[src/rtl/serial_bit_feeder_pkg.sv]
// Shared definitions for the serial bit feeder: state encodings and width helpers.
package serial_bit_feeder_pkg;

    typedef enum logic [1:0] {
        ST_IDLE  = 2'b00,
        ST_SHIFT = 2'b01,
        ST_GAP   = 2'b10
    } state_t;

    // Gap counter holds GAP-1, and GAP never exceeds 15.
    localparam int unsigned GAP_CNT_W = 4;

    // Bits needed to count 0..n-1, never less than one.
    function automatic int unsigned log2w(input int unsigned n);
        int unsigned w;
        w = 0;
        while ((32'd1 << w) < n) begin
            w = w + 1;
        end
        return (w == 0) ? 1 : w;
    endfunction

endpackage

[src/rtl/serial_bit_feeder.sv]
// Parallel-to-serial feeder: takes WIDTH-bit words on valid/ready and drives them
// one bit per clock onto x, with an optional forced idle gap between words.
module serial_bit_feeder
    import serial_bit_feeder_pkg::*;
#(
    parameter int unsigned WIDTH      = 8,
    parameter bit          MSB_FIRST  = 1'b1,
    parameter int unsigned GAP        = 0,
    parameter logic        IDLE_LEVEL = 1'b1
) (
    input  logic             clk,
    input  logic             rst,
    input  logic [WIDTH-1:0] din,
    input  logic             din_valid,
    output logic             din_ready,
    output logic             x,
    output logic             x_valid,
    output logic             sof,
    output logic             eof,
    output logic             busy
);

    localparam int unsigned          CW       = log2w(WIDTH);
    localparam logic [CW-1:0]        LAST     = CW'(WIDTH - 1);
    localparam bit                   HAS_GAP  = (GAP != 0);
    localparam logic [GAP_CNT_W-1:0] GAP_LOAD = HAS_GAP ? GAP_CNT_W'(GAP - 1) : '0;

    state_t                 state, state_n;
    logic [WIDTH-1:0]       sreg, sreg_n, sreg_shifted;
    logic [CW-1:0]          cnt, cnt_n;
    logic [GAP_CNT_W-1:0]   gcnt, gcnt_n;
    logic                   last_bit;
    logic                   accept;

    // Outputs decoded from registered state only; x is a mux of registers, so it
    // falls back to IDLE_LEVEL the moment reset forces the state to IDLE.
    always_comb begin
        last_bit  = (state == ST_SHIFT) && (cnt == LAST);
        x_valid   = (state == ST_SHIFT);
        sof       = x_valid && (cnt == '0);
        eof       = last_bit;
        busy      = (state != ST_IDLE);
        din_ready = rst && ((state == ST_IDLE) || (last_bit && !HAS_GAP));
        x         = IDLE_LEVEL;
        if (x_valid) begin
            x = MSB_FIRST ? sreg[WIDTH-1] : sreg[0];
        end
    end

    // Next-state, shift and counter update.
    always_comb begin
        state_n      = state;
        sreg_n       = sreg;
        cnt_n        = cnt;
        gcnt_n       = gcnt;
        accept       = din_valid && din_ready;
        sreg_shifted = MSB_FIRST ? {sreg[WIDTH-2:0], 1'b0} : {1'b0, sreg[WIDTH-1:1]};
        case (state)
            ST_IDLE: begin
                if (accept) begin
                    state_n = ST_SHIFT;
                    sreg_n  = din;
                    cnt_n   = '0;
                end
            end
            ST_SHIFT: begin
                if (last_bit) begin
                    if (HAS_GAP) begin
                        state_n = ST_GAP;
                        gcnt_n  = GAP_LOAD;
                    end else if (accept) begin
                        sreg_n = din;
                        cnt_n  = '0;
                    end else begin
                        state_n = ST_IDLE;
                    end
                end else begin
                    sreg_n = sreg_shifted;
                    cnt_n  = cnt + 1'b1;
                end
            end
            ST_GAP: begin
                if (gcnt == '0) begin
                    state_n = ST_IDLE;
                end else begin
                    gcnt_n = gcnt - 1'b1;
                end
            end
            default: begin
                state_n = ST_IDLE;
            end
        endcase
    end

    // State and datapath registers; reset discards any word in flight.
    always_ff @(posedge clk or negedge rst) begin
        if (!rst) begin
            state <= ST_IDLE;
            sreg  <= '0;
            cnt   <= '0;
            gcnt  <= '0;
        end else begin
            state <= state_n;
            sreg  <= sreg_n;
            cnt   <= cnt_n;
            gcnt  <= gcnt_n;
        end
    end

endmodule

[config.mk]
export PLATFORM = ihp-sg13g2
export DESIGN_NAME = serial_bit_feeder
export DESIGN_NICKNAME = d
export VERILOG_FILES = /design/src/rtl/serial_bit_feeder_pkg.sv /design/src/rtl/serial_bit_feeder.sv
export SDC_FILE = /design/constraint.sdc
export NUM_CORES = 1
export LEC_CHECK = 0
export BUFFER_PORTS_ARGS = -buffer_cell sg13g2_buf_2
export CAP_MARGIN = 10
export CORE_AREA = 24 24 87 90
export CTS_CLUSTER_SIZE = 7
export DETAILED_ROUTE_END_ITERATION = 8
export DIE_AREA = 0 0 111 114
export SETUP_SLACK_MARGIN = 0.4
export SYNTH_ARGS = -nofsm -noshare
export SYNTH_HDL_FRONTEND = slang
export SYNTH_SLANG_ARGS = --single-unit
[constraint.sdc]
create_clock -name clk -period 0.95 [get_ports clk]
set_input_delay 0.0475 -clock clk [delete_from_list [all_inputs] [get_ports clk]]
set_output_delay 0.0475 -clock clk [all_outputs]
set_load 0.05 [all_outputs]
[ihp-sg13g2_excerpts/config.mk]
# From ihp-sg13g2/config.mk (excerpt)
# The design's config.mk overrides what is set with ?=.
export DONT_USE_CELLS += \
sg13g2_lgcp_1 \
sg13g2_sighold \
sg13g2_slgcp_1 \
sg13g2_dfrbp_2
export IO_PLACER_V ?= Metal2
export IO_PLACER_H ?= Metal3
export CORE_MARGIN ?= 17.5
export PLACE_DENSITY ?= 0.65
export MIN_ROUTING_LAYER    ?= Metal2
export MAX_ROUTING_LAYER    ?= Metal5
[ihp-sg13g2_excerpts/tech.lef]
# From ihp-sg13g2/lef/sg13g2_tech.lef (excerpt)
LAYER Metal2
  TYPE ROUTING ;
  DIRECTION VERTICAL ;
  PITCH 0.48 ;
  WIDTH 0.20 ;
END Metal2
LAYER Metal3
  TYPE ROUTING ;
  DIRECTION HORIZONTAL ;
  PITCH 0.42 ;
  WIDTH 0.20 ;
END Metal3
LAYER Metal4
  TYPE ROUTING ;
  DIRECTION VERTICAL ;
  PITCH 0.48 ;
  WIDTH 0.20 ;
END Metal4
LAYER Metal5
  TYPE ROUTING ;
  DIRECTION HORIZONTAL ;
  PITCH 0.42 ;
  WIDTH 0.20 ;
END Metal5
# From ihp-sg13g2/lef/sg13g2_stdcell.lef (excerpt)
SITE CoreSite
  CLASS CORE ;
  SIZE 0.48 BY 3.78 ;
END CoreSite
[ihp-sg13g2_excerpts/setRC.tcl]
# From ihp-sg13g2/setRC.tcl (excerpt)
# kohm/um and pF/um, for estimates until the routed wires are extracted.
set_layer_rc -layer Metal2 -resistance 2.53519E-03 -capacitance 1.69121E-04
set_layer_rc -layer Metal3 -resistance 1.54329E-03 -capacitance 1.82832E-04
set_layer_rc -layer Metal4 -resistance 6.31424E-04 -capacitance 1.66454E-04
set_layer_rc -layer Metal5 -resistance 6.84051E-04 -capacitance 8.57431E-05
set_wire_rc -signal -resistance 2.07259E-03 -capacitance 1.73072E-04
set_wire_rc -clock -resistance 2.48603E-03 -capacitance 1.44812E-04
[ihp-sg13g2_excerpts/cells.lib]
/* Excerpt of the cell library that the flow read, with its values unchanged. It holds, for a
   selection of cell families, the type with the most instances after synthesis of the first run. It
   also covers part of the worst setup path after synthesis of the first run. Delay tables are given
   for some arcs of that path, cut to the rows and columns near its slews and loads. The other
   tables are samples, cut to their first index points. Everything else is left out. */
/* ihp-sg13g2/lib/sg13g2_stdcell_typ_1p20V_25C.lib */
library (sg13g2_stdcell_typ_1p20V_25C) {
  delay_model : table_lookup;
  capacitive_load_unit (1,pf);
  leakage_power_unit : "1pW";
  time_unit : "1ns";
  voltage_unit : "1V";
  nom_temperature : 25;
  nom_voltage : 1.2;
  operating_conditions (sg13g2_stdcell_typ_1p20V_25C) {
    process : 1;
    temperature : 25;
    voltage : 1.2;
  }
  power_lut_template (POWER_7x7ds1) {
    variable_1 : input_transition_time;
    variable_2 : total_output_net_capacitance;
  }
  lu_table_template (TIMING_DELAY_7x7ds1) {
    variable_1 : input_net_transition;
    variable_2 : total_output_net_capacitance;
  }
  power_lut_template (passive_POWER_7x1ds1) {
    variable_1 : input_transition_time;
  }
  cell (sg13g2_buf_4) {
    area : 14.5152;
    pin (X) {
      direction : "output";
      function : "A";
      max_capacitance : 1.2;
      timing () {
        related_pin : "A";
        timing_sense : positive_unate;
        timing_type : combinational;
        cell_rise (TIMING_DELAY_7x7ds1) {
          index_1 ("0.0966, 0.174, 0.3294");
          index_2 ("0.001, 0.0936, 0.156");
          values ( \
            "0.112562, 0.189354, 0.233147", \
            "0.142069, 0.221334, 0.264958", \
            "0.186016, 0.270647, 0.313167" \
          );
        }
      }
    }
    pin (A) {
      direction : "input";
      capacitance : 0.00370215;
      rise_capacitance : 0.0038592;
      fall_capacitance : 0.00354511;
    }
  }
  cell (sg13g2_dfrbpq_1) {
    area : 48.9888;
    cell_leakage_power : 510.516;
    pin (Q) {
      direction : "output";
      function : "IQ";
      max_capacitance : 0.3;
      timing () {
        related_pin : "CLK";
        timing_sense : non_unate;
        timing_type : rising_edge;
        cell_rise (TIMING_DELAY_7x7ds1) {
          index_1 ("0.0186, 0.0966");
          index_2 ("0.0234, 0.039, 0.0648");
          values ( \
            "0.221556, 0.264872, 0.336742", \
            "0.259702, 0.303134, 0.374646" \
          );
        }
      }
    }
    pin (CLK) {
      direction : "input";
      capacitance : 0.00276968;
      rise_capacitance : 0.00296935;
      fall_capacitance : 0.00253673;
      internal_power () {
        rise_power (passive_POWER_7x1ds1) {
          index_1 ("0.0186, 0.0966");
          values ( \
            "0.0110468, 0.0106605" \
          );
        }
      }
    }
    pin (D) {
      direction : "input";
      capacitance : 0.00141962;
      rise_capacitance : 0.00140953;
      fall_capacitance : 0.00142972;
    }
    pin (RESET_B) {
      direction : "input";
      capacitance : 0.00508666;
      rise_capacitance : 0.00509659;
      fall_capacitance : 0.00507838;
    }
    ff (IQ,IQN) {
      clear : "RESET_B'";
      clocked_on : "CLK";
      next_state : "D";
    }
  }
  cell (sg13g2_inv_1) {
    area : 5.4432;
    pin (Y) {
      direction : "output";
      function : "!(A)";
      max_capacitance : 0.3;
      timing () {
        related_pin : "A";
        timing_sense : negative_unate;
        timing_type : combinational;
        cell_fall (TIMING_DELAY_7x7ds1) {
          index_1 ("0.0186, 0.0966");
          index_2 ("0.001, 0.0234, 0.039");
          values ( \
            "0.0198838, 0.0721482, 0.106608", \
            "0.0396842, 0.11785, 0.155482" \
          );
        }
      }
    }
    pin (A) {
      direction : "input";
      capacitance : 0.00286745;
      rise_capacitance : 0.0029192;
      fall_capacitance : 0.00281571;
    }
  }
  cell (sg13g2_mux2_1) {
    area : 18.144;
    cell_leakage_power : 246.339;
    pin (X) {
      direction : "output";
      function : "(!S*A0)+(S*A1)";
      max_capacitance : 0.3;
      internal_power () {
        related_pin : "S";
        rise_power (POWER_7x7ds1) {
          index_1 ("0.0186, 0.0966, 0.174");
          index_2 ("0.001, 0.0234");
          values ( \
            "0.00907677, 0.00945737", \
            "0.00898543, 0.00934673", \
            "0.00895423, 0.00924473" \
          );
        }
      }
    }
    pin (A0) {
      direction : "input";
      capacitance : 0.00278055;
      rise_capacitance : 0.00282301;
      fall_capacitance : 0.00273808;
    }
    pin (A1) {
      direction : "input";
      capacitance : 0.00288461;
      rise_capacitance : 0.0029269;
      fall_capacitance : 0.00284232;
    }
    pin (S) {
      direction : "input";
      capacitance : 0.00505031;
      rise_capacitance : 0.00509659;
      fall_capacitance : 0.00500403;
    }
  }
  cell (sg13g2_nand3_1) {
    area : 9.072;
    cell_leakage_power : 87.1848;
    pin (Y) {
      direction : "output";
      function : "!(A*B*C)";
      max_capacitance : 0.3;
    }
    pin (A) {
      direction : "input";
      capacitance : 0.00287977;
      rise_capacitance : 0.00291574;
      fall_capacitance : 0.0028438;
    }
    pin (B) {
      direction : "input";
      capacitance : 0.00300949;
      rise_capacitance : 0.00311491;
      fall_capacitance : 0.00290407;
    }
    pin (C) {
      direction : "input";
      capacitance : 0.00297917;
      rise_capacitance : 0.00310025;
      fall_capacitance : 0.00285809;
    }
  }
  cell (sg13g2_nor4_1) {
    area : 10.8864;
    pin (Y) {
      direction : "output";
      function : "!(A+B+C+D)";
      max_capacitance : 0.3;
      timing () {
        related_pin : "B";
        timing_sense : negative_unate;
        timing_type : combinational;
        cell_rise (TIMING_DELAY_7x7ds1) {
          index_1 ("0.0186, 0.0966");
          index_2 ("0.039, 0.0648");
          values ( \
            "0.561058, 0.863887", \
            "0.587948, 0.891238" \
          );
        }
      }
    }
    pin (A) {
      direction : "input";
      capacitance : 0.00298675;
      rise_capacitance : 0.0029524;
      fall_capacitance : 0.00302109;
    }
    pin (B) {
      direction : "input";
      capacitance : 0.003003;
      rise_capacitance : 0.00299387;
      fall_capacitance : 0.00301212;
    }
    pin (C) {
      direction : "input";
      capacitance : 0.00297233;
      rise_capacitance : 0.00298617;
      fall_capacitance : 0.00295848;
    }
    pin (D) {
      direction : "input";
      capacitance : 0.00283259;
      rise_capacitance : 0.00292446;
      fall_capacitance : 0.00274073;
    }
  }
}
# Word-level counts from Yosys, hierarchy flattened
# Cells that the tools add are included.
# word_totals
reg_bits,17
in_bits,11
wordCells,38
# op_classes
addsub,2
eq_ne,7
muxes,12
bitwise_logic,1
reduce_logical,12
# ops
op,count
8-bit two-way mux,2
8-bit case mux with 2 select lines,1
2-bit two-way mux,4
3-bit two-way mux,2
"2-bit inequality test, second input constant",3
2-bit case mux with 3 select lines,1
3-bit case mux with 2 select lines,1
1-bit logical AND,4
4-bit zero test,1
4-bit AND reduction,1
2-bit nonzero test,2
"4-bit by 1-bit subtractor with 4-bit output, second input constant",1
"3-bit by 1-bit adder with 3-bit output, second input constant",1
"3-bit equality test, second input constant",1
3-bit zero test,1
"2-bit by 1-bit equality test with 1-bit output, second input constant",1
"2-bit equality test, second input constant",1
2-bit zero test,1
"2-bit by 1-bit inequality test with 1-bit output, second input constant",1
2-bit AND reduction,1
1-bit logical OR,1
1-bit two-way mux,1
1-bit inverter,1

# Longest topological paths before layout
# Gate-level depths: netlist of the first run.
# depth
depth_word,8
depth_mapped,4
mapped_depth_nobuf,3

# Worst setup path before layout of the first run
# OpenSTA, ideal clock, no wires.
# synth_path
kind,reg2out
start,reg state[0]
end,out sof
arrival_ps,1226
required_ps,902
slack_ps,-323
path_stages_with_launch,4
path_buffers,1
path_cell_list,dfrbpq_1 > buf_4 > inv_1 > nor4_1
# synth_between
elab_chain_cells,2
# synth_lines
element,line_no,source
start: declaration,serial_bit_feeder.sv:28,"state_t state, state_n;"
start signal: assignment,serial_bit_feeder.sv:103,state <= state_n;
2-bit by 1-bit equality test with 1-bit output,serial_bit_feeder.sv:39,x_valid = (state == ST_SHIFT);
1-bit logical AND,serial_bit_feeder.sv:40,sof = x_valid && (cnt == '0);
end: declaration,serial_bit_feeder.sv:18,"output logic sof,"
# No other way between the ends.

# Final worst setup path of the first run
# layout_path
start,reg state[0]
end,reg cnt[2]
# layout_between
elab_chain_cells,8
word_cells_on_any_way,10
cone_classes,eq/ne (1); mux (3); reduce/logical (6)
# layout_lines
element,line_no,source
2-bit by 1-bit equality test with 1-bit output,"serial_bit_feeder.sv:38, serial_bit_feeder.sv:58",
1-bit logical AND,serial_bit_feeder.sv:38,last_bit = (state == ST_SHIFT) && (cnt == LAST);
1-bit logical OR,serial_bit_feeder.sv:43,din_ready = rst && ((state == ST_IDLE) || (last_bit && !HAS_GAP));
1-bit logical AND,serial_bit_feeder.sv:43,
1-bit logical AND,serial_bit_feeder.sv:56,accept = din_valid && din_ready;
3-bit two-way mux,--,
3-bit two-way mux,serial_bit_feeder.sv:67,if (last_bit) begin
3-bit case mux with 2 select lines *,serial_bit_feeder.sv:58,case (state)
named net cnt_n[2],serial_bit_feeder.sv:30,"logic [CW-1:0] cnt, cnt_n;"
end signal: assignment,serial_bit_feeder.sv:105,cnt <= cnt_n;
end: declaration,serial_bit_feeder.sv:30,
# The timed path passes the listed nets; every way through them passes the cells marked *.
# A chain may end at the register's enable or synchronous reset.

# Use of the excerpt's cells after synthesis of the first run
# synth_cell_usage
cell_type,count,area_um2
mux2_1,15,272.2
dfrbpq_1,12,587.9
nand3_1,4,36.3
inv_1,3,16.3
buf_4,2,29.0
nor4_1,1,10.9
types not in the excerpt (9),16,145.1
all cells,53,1097.6

# Cell delays on the worst setup path before layout of the first run
# OpenSTA, ideal clock, no wires.
# synth_path_start
kind,reg2out
launch_clk_at_ns,0.0000
# synth_path_arcs
cell_type,pins,edge_in_out,input_transition_ns,output_load_pF,cell_delay_ns,t_out_ns
dfrbpq_1,CLK to Q,rise to rise,0.0000,0.0562,0.3036,0.3036
buf_4,A to X,rise to rise,0.2344,0.0299,0.1846,0.4881
inv_1,A to Y,rise to fall,0.0553,0.0059,0.0432,0.5313
nor4_1,B to Y,fall to rise,0.0312,0.0500,0.6946,1.2259
# synth_capture
arrival_ns,1.2259
required_ns,0.9025
slack_ns,-0.3234

==> impl_metrics.ini, run 1 <==
[die]
io_pins = 17
core_area_sq_um = 3800
start_util_pct = 28.9
n_tap_cell = 0
die_w_microns = 111
floorplan.die_area_sq_um = 12700
rows = 16
die_h_microns = 114

[critical_path]
worstSetupEndpoint = cnt[2]
reg2reg_slack_ns = 0.13
crit_start = state[0]
cp_max_fo = 4
rr_endpoint = cnt[2]
cp_data_required_time_ns = 1.00
r2r-start = state[0]
worst-r2r-cell-count = 6
setup.worst_path.end_class = register
critPathLaunchType = register
critical_path_class = reg -> reg
cp.arrival_ns = 0.87

[pwr]
power_density_nw_per_um2 = 1630
internal_power_mw = 1.98
p_seq_share_pct = 39.2
ir_drop_v = 0.00526
p_sw_mw = 0.783
clockPowerShare_pct = 6.3
p_comb_share_pct = 54.5
switching_share_pct = 28.4
leakagePower_nw = 148

[synthesis]
synth_area_sq_um = 1100
synth_cell_types = 15
ys_ff_latch = 12
synth_warnings = 1
synth_xor_area_share_pct = 0
synth_fp_nets = 64
synth_comb_area_leader = multiplexers
netlist.area_leader.share_pct = 53.6
synthMuxAreaShare_pct = 24.8
yosysSeqAreaShare_pct = 53.6
syn_area_per_cell_sq_um = 20.7
yosys.area_share.simple_pct = 10.7
synth_area_leaders = dfrbpq_1 (54%), mux2_1 (25%), nand3_1 (3.3%), buf_4 (2.6%), a21oi_1 (2.5%)
yosysTopAreaCell = dfrbpq_1
synth-compound-area-share_pct = 6.11
synth_cells = 53

[layout]
drive_above_1_share_pct = 46.2
multiInputGateArea_sq_um = 479
syn2layout_area_growth_pct = 53.9
diodes = 0
register_area_sq_um = 595
n_fill_cell = 225
fin_cells = 93
nets = 105

[clock_network]
cts-hold-fix-buffers = 0
cts_tree = done
ctsHtreeMaxLevel = 1
clock_sinks = 12
clk_latency_ns = 0.16
numCtsBuffers = 3
clock_path_buffers = 2
path_clk_slew_ns = 0.07
cts_root_buf = buf_2

[outcome]
status = finished clean

[drt]
drt_wl_total_microns = 2430
drc = 0
vias = 527
antenna_left = 0
via_per_inst = 5.67
detail_route.wl_per_cell_microns = 26.2
dr.pass1.iters = 4
drtIter0Drc = 30

[sta]
report.final.setup_viol = 0
skew_ns = 0.00317
drv_fanout = 0
slew_headroom_pct = 93.0
finalCritPeriodShare_pct = 86.4
drv_slew = 0
rsz0062_at_grt = yes
finalHoldViolCount = 0
fmax_mhz = 1220
worstMarginPinSlew_ns = 0.175
setup_tns_ns = 0
period_minus_slack_ns = 0.820

[hold_path]
holdPathStages = 3
hp-class = in -> reg

[grt]
grt_antenna_before_repair = 0
groute.usage.overall_pct = 2.71
gr-total-overflow = 0
grt_pass1_wl_microns = 3620
grt_max_degree = 9
grt_pass1_vias = 544

[run]
maxCapViolCount = 0

[placement]
numPlacedInstances = 70
dpl.hpwl_microns = 1520
gp_congestion = 0.499
io_buffers = 16
## kinds of logic after synthesis
kind of cell	count (synthesis)
flip-flops	12
AND/OR/NAND/NOR	13
buffers and inverters	6
multiplexers	15
AO/OA/AOI/OAI	7
## synthesized netlist by cell type, drive strengths merged
master   n
nor4     1
nor2     1
and2     2
nand2b   1
o21ai    2
mux2    15
dfrbpq  12
inv      3
a21oi    3
nand3    4
a22oi    2
nand2    4
buf      3
## what timing repair did
action / CTS / global route
endpoints found under the setup margin: 26 / 18
gates resized for setup: 24 / 6
pin swaps: 6 / 4
setup buffers: 13 / 6
## routing by layer
layer | part of all wire [%] | vias up | wire length, microns | global-route usage (%)
Metal3 | 43 | 10 | 1060 | 4.15
Metal5 | 0 | - | 0 | 0
Metal1 | - | 278 | - | -
Metal2 | 54 | 239 | 1320 | 7.10
Metal4 | 2.2 | 0 | 54 | 0
## worst max-delay path: stages (launching register included)
cell and delay (ns):
dfrbpq_2 0.21, buf_8 0.08, nand3_1 0.11, buf_1 0.10, buf_1 0.07, and2_1 0.08, a21oi_2 0.06
## cell usage in the layout, fill, tap and decap left out, drive strengths merged
master,synthesis,layout
nor4,1,1
mux2,15,15
and2,2,2
dfrbpq,12,12
nand2,4,4
nor2,1,1
nand2b,1,1
nand3,4,4
o21ai,2,2
inv,3,3
a22oi,2,2
buf,3,43
a21oi,3,3
## worst min-delay path by stage
stage / start / to / slack (ns)
floorplan: rst / sreg[0] / 0.14
global placement: din[0] / sreg[0] / 0.24
detailed placement: din[0] / sreg[0] / 0.25
CTS: din[0] / sreg[0] / 0.05
global route: din[0] / sreg[0] / 0.08
finish: din[0] / sreg[0] / 0.07
## registers in the layout, indices dropped and copies added (netlist names)
name	count
state	1
cnt	3
sreg	8
## area by class of cell
class | count | area share, %
timing repair buffer | 39 | 33.1
clock buffer | 4 | 2.04
multi-input combinational | 35 | 28.4
inverter | 3 | 1.29
sequential | 12 | 35.2
## through the flow
stage	total power, mW	hold WS (ns)	utilization, %	instance area [sq um]	setup slack [ns]
2_1_floorplan	1.76	0.145	-	1140	0.103
3_3_place_gp	1.91	0.243	33.3	1270	0.126
3_5_place_dp	1.92	0.253	33.3	1270	0.0989
4_1_cts	2.57	0.0549	41.7	1580	0.120
5_1_grt	2.90	0.0753	44.4	1690	0.0480
6_report	2.76	0.0738	44.4	1690	0.130
## power groups by stage
stage          sequential, mW  combinational [mW]  clock [mW]
3_3_place_gp             1.13               0.778           0
4_1_cts                  1.08                1.31       0.183
5_1_grt                  1.10                1.61       0.199
2_1_floorplan            1.13               0.630           0
3_5_place_dp             1.14               0.777           0
6_report                 1.08                1.50       0.175
No activity file was read; power rests on OpenSTA's default activity.
==> run 2, diff against run 1 <==
--- a/config.mk
+++ b/config.mk
@@ -8,6 +8,7 @@
 export BUFFER_PORTS_ARGS = -buffer_cell sg13g2_buf_2
 export CAP_MARGIN = 10
 export CORE_AREA = 24 24 87 90
+export CTS_BUF_LIST = sg13g2_buf_2
 export CTS_CLUSTER_SIZE = 7
 export DETAILED_ROUTE_END_ITERATION = 8
 export DIE_AREA = 0 0 111 114
==> impl_metrics.ini, run 2 (same netlist as run 1, synthesis figures left out) <==
[outcome]
status = finished clean

[critical_path]
cp_num_cells = 6
critPathLaunchType = register
crit_start = state[0]
crit_path_top_delay_cell = dfrbpq_2
cp_data_required_time_ns = 1.00
cp_max_fo = 4
worst-r2r-cell-count = 6
crit_buf_inv = 3
critPathTopFamily = buffers and inverters
cpMostUsedCell = buf_1
critical_path_class = reg -> reg
r2r-start = state[0]
rr_endpoint = cnt[2]
worstSetupEndpoint = cnt[2]
setup.worst_path.end_class = register
reg2reg_slack_ns = 0.13
cp.arrival_ns = 0.87
max_stage_delay_ns = 0.21
path_cells = buf_8 > nand3_1 > buf_1 > buf_1 > and2_1 > a21oi_2

[clock_network]
clock_sinks = 12
path_clk_slew_ns = 0.07
cts_root_buf = buf_2
clock_path_buffers = 2
ctsHtreeMaxLevel = 1
cts_tree = done
numCtsBuffers = 3
clk_latency_ns = 0.17

[hold_path]
hp-class = in -> reg

[layout]
nets = 105
n_fill_cell = 226
fin_cells = 93
register_area_sq_um = 595
max_flop_register = sreg
drive_above_1_share_pct = 47.3
syn2layout_area_growth_pct = 54.0
final_cell_mix = buf_2 (20), mux2_1 (15), buf_8 (10), buf_1 (10), dfrbpq_1 (8)
largest_register_ff_count = 8
layout.cells.most_common = buf_2
diodes = 0
multiInputGateArea_sq_um = 479
top_regs = sreg: 8 flops, cnt: 3 flops, state: 1 flops

[drt]
dr.pass1.iters = 4
drc = 0
vias = 528
antenna_left = 0
drtIter0Drc = 30
detail_route.wl_per_cell_microns = 26.2
via_per_inst = 5.68
drt_wl_total_microns = 2440

[sta]
period_minus_slack_ns = 0.820
finalCritPeriodShare_pct = 86.4
drv_fanout = 0
setup_tns_ns = 0
worstMarginPinSlew_ns = 0.175
fmax_mhz = 1220
skew_ns = 0.00421
setup_slack_ns = 0.130
rsz0062_at_grt = yes
slew_headroom_pct = 93.0
finalHoldViolCount = 0
drv_slew = 0
report.final.setup_viol = 0
whs_ns = 0.0718

[die]
die_h_microns = 114
rows = 16
die_w_microns = 111
core_area_sq_um = 3800
floorplan.die_area_sq_um = 12700
n_tap_cell = 0
io_pins = 17
start_util_pct = 28.9

[placement]
gp_congestion = 0.499
io_buffers = 16
dpl.hpwl_microns = 1520
pre_cts_ws_ns = 0.0989
numPlacedInstances = 70

[grt]
grt_max_degree = 9
gr-total-overflow = 0
grt_pass1_vias = 544
grt_antenna_before_repair = 0
groute.usage.overall_pct = 2.71
grt_pass1_wl_microns = 3620

[run]
maxCapViolCount = 0

[pwr]
power_density_nw_per_um2 = 1640
leakagePower_nw = 148
ir_drop_v = 0.00526
run 2: changes by cell type in the layout (fill, tap and decap cells not counted):
cell	delta
buf_2	+1
buf_1	-1
run 2: through the flow:
stage	power, mW	util (%)	area, sq um
after floorplan	1.76	-	1140
after global placement	1.91	33.3	1270
after detailed placement	1.92	33.3	1270
after CTS	2.58	41.7	1590
after global routing	2.91	44.5	1690
final	2.77	44.5	1690
run 2: layout make-up:
cell class                 count  share of cell area (%)
clock buffer                   4                    2.15
multi-input combinational     35                    28.3
inverter                       3                    1.29
timing repair buffer          39                    33.0
sequential                    12                    35.2
run 2: worst register-to-register path, stage by stage (launching register included):
cell	delay, ns
dfrbpq_2	0.21
buf_8	0.08
nand3_1	0.11
buf_1	0.10
buf_1	0.07
and2_1	0.08
a21oi_2	0.06
run 2: worst min path at each step:
| stage | endpoint | from | slack (ns) | cells after the start |
|---|---|---|---|---|
| 2_1_floorplan | sreg[0] | rst | 0.14 | 0 |
| 3_3_place_gp | sreg[0] | din[0] | 0.24 | 3 |
| 3_5_place_dp | sreg[0] | din[0] | 0.25 | 3 |
| 4_1_cts | sreg[0] | din[0] | 0.05 | 3 |
| 5_1_grt | sreg[0] | din[0] | 0.08 | 3 |
| 6_report | sreg[0] | din[0] | 0.07 | 3 |
run 2: power breakdown:
group	switching (mW)	internal, mW
registers	0.0787	1.00
clock network	0.101	0.0832
logic	0.604	0.899
total	0.784	1.99
run 2: layer usage:
metal / up-vias / share of wire (%) / wire length, microns / global-route usage (%)
Metal3: 10 / 43 / 1060 / 4.15
Metal5: - / 0 / 0 / 0
Metal1: 278 / - / - / -
Metal4: 0 / 2.4 / 58 / 0
Metal2: 240 / 54 / 1330 / 7.10
run 2: timing repair:
item                                    4_1_cts  5_1_grt
pin swaps                                     6        4
cloned                                        0        0
hold buffers                                  0        0
gates resized for setup                      24        6
setup buffers                                13        6
endpoints found under the setup margin       26       18
==> run 3, diff against run 2 <==
==> constraint.sdc (replaced) <==
create_clock -name clk -period 0.85 [get_ports clk]
set_input_delay 0.0425 -clock clk [delete_from_list [all_inputs] [get_ports clk]]
set_output_delay 0.0425 -clock clk [all_outputs]
set_load 0.05 [all_outputs]
==> impl_metrics.ini, run 3 (same netlist as run 1, synthesis figures left out) <==
[outcome]
status = finished, violations left
violations = setup timing

[sta]
period_minus_slack_ns = 0.869
skew_ns = 0.000217
worstMarginPinSlew_ns = 0.193
whs_ns = 0.0733
finalHoldViolCount = 0
finalCritPeriodShare_pct = 102
setup_tns_ns = -0.0354
fmax_mhz = 1150
rsz0062_at_grt = yes
setup_slack_ns = -0.0194
drv_slew = 0
drv_fanout = 0
report.final.setup_viol = 3
slew_headroom_pct = 92.3

[clock_network]
clock_path_buffers = 2
numCtsBuffers = 3
path_clk_slew_ns = 0.07
ctsHtreeMaxLevel = 1
clock_sinks = 12
clk_latency_ns = 0.17
cts_root_buf = buf_2
cts_tree = done

[drt]
antenna_left = 0
drt_wl_total_microns = 2300
wl_metal2_microns = 1210
via_per_inst = 5.83
route.metal3.wl_microns = 1070
drtIter0Drc = 42
drc = 0
vias = 525
wl_metal4_microns = 19
dr.pass1.iters = 3
detail_route.wl_per_cell_microns = 25.5

[critical_path]
setup.worst_path.end_class = register
critical_path_class = reg -> reg
crit_path_top_delay_cell = dfrbpq_2
cp_data_required_time_ns = 0.91
critPathTopFamily = flip-flops
worst-r2r-cell-count = 5
max_stage_delay_ns = 0.22
cp_max_fo = 4
crit_buf_inv = 2
r2r-start = cnt[0]
critPathLaunchType = register
reg2reg_slack_ns = -0.02
cpMostUsedCell = buf_1
path_cells = nand3_1 > buf_1 > buf_1 > a22oi_1 > mux2_1
rr_endpoint = cnt[0]
cp.arrival_ns = 0.93

[die]
n_tap_cell = 0
floorplan.die_area_sq_um = 12700
io_pins = 17
die_w_microns = 111
die_h_microns = 114
start_util_pct = 28.9
core_area_sq_um = 3800
rows = 16

[placement]
place_area_sq_um = 1270
io_buffers = 16
gp_congestion = 0.499
pre_cts_ws_ns = 0.0524
dpl.hpwl_microns = 1610

[layout]
drive_above_1_share_pct = 40.0
syn2layout_area_growth_pct = 40.5
largest_register_ff_count = 8
max_flop_register = sreg
multiInputGateArea_sq_um = 484
register_area_sq_um = 595
final_cell_mix = buf_2 (16), buf_1 (16), mux2_1 (15)
n_fill_cell = 236
top_regs = sreg: 8 flops, cnt: 3 flops, state: 1 flops
utilization_pct = 40.6
nets = 102
stdcell_area_sq_um = 1540
diodes = 0

[grt]
grt_antenna_before_repair = 0
groute.usage.overall_pct = 2.78
gr-total-overflow = 0
grt_pass1_wl_microns = 3680
grt_pass1_vias = 570
grt_max_degree = 9

[pwr]
ir_drop_v = 0.00383
leakagePower_nw = 153
power_density_nw_per_um2 = 1810

[run]
maxCapViolCount = 0

[hold_path]
hp-class = in -> reg
hold_start = din[0]
worstHoldEndpoint = sreg[0]
holdPathStages = 3
-- run 3: metal layers --
metal   vias to the layer above  track usage (%)  part of all wire, %
Metal5                        -                0                    0
Metal3                        6             4.32                   47
Metal1                      269                -                    -
Metal2                      250             7.17                   53
Metal4                        0                0                 0.83
-- run 3: worst max path at each step --
stage	startpoint	cells past startpoint	slack (ns)	endpoint
after floorplan	state[0]	3	0.008	sof
after global placement	cnt[1]	4	0.06	cnt[0]
after detailed placement	cnt[1]	4	0.05	din_ready
after CTS	state[0]	3	0.03	sof
after global routing	cnt[0]	5	-0.09	cnt[0]
final	cnt[0]	5	-0.02	cnt[0]
-- run 3: tightest hold or removal path, cell delays in order --
cell	delay [ns]
buf_2	0.06
nand3_1	0.04
a22oi_1	0.07
-- run 3: power by group --
| part | switching, mW | internal [mW] |
|---|---|---|
| registers | 0.112 | 1.12 |
| logic | 0.592 | 0.750 |
| clock network | 0.118 | 0.0930 |
| total | 0.822 | 1.96 |
-- run 3: what timing repair did --
| item | in CTS | in global routing |
|---|---|---|
| setup buffers | 13 | 2 |
| hold buffers | 0 | 0 |
| gates resized for setup | 12 | 6 |
| pin swaps | 5 | 2 |
| setup endpoints to repair | 18 | 18 |
| hold endpoints to repair | 0 | 0 |
-- run 3: per-stage QoR --
| stage | power, mW | std cells |
|---|---|---|
| global placement | 2.14 | 71 |
| finish | 2.79 | 90 |
| floorplan | 1.97 | 53 |
| CTS | 2.64 | 88 |
| detailed placement | 2.16 | 71 |
| global route | 2.94 | 90 |
-- run 3: cell type report --
type                       count  share of cell area (%)
inverter                       3                    1.41
multi-input combinational     35                    31.4
timing repair buffer          36                    26.2
clock buffer                   4                    2.35
sequential                    12                    38.6
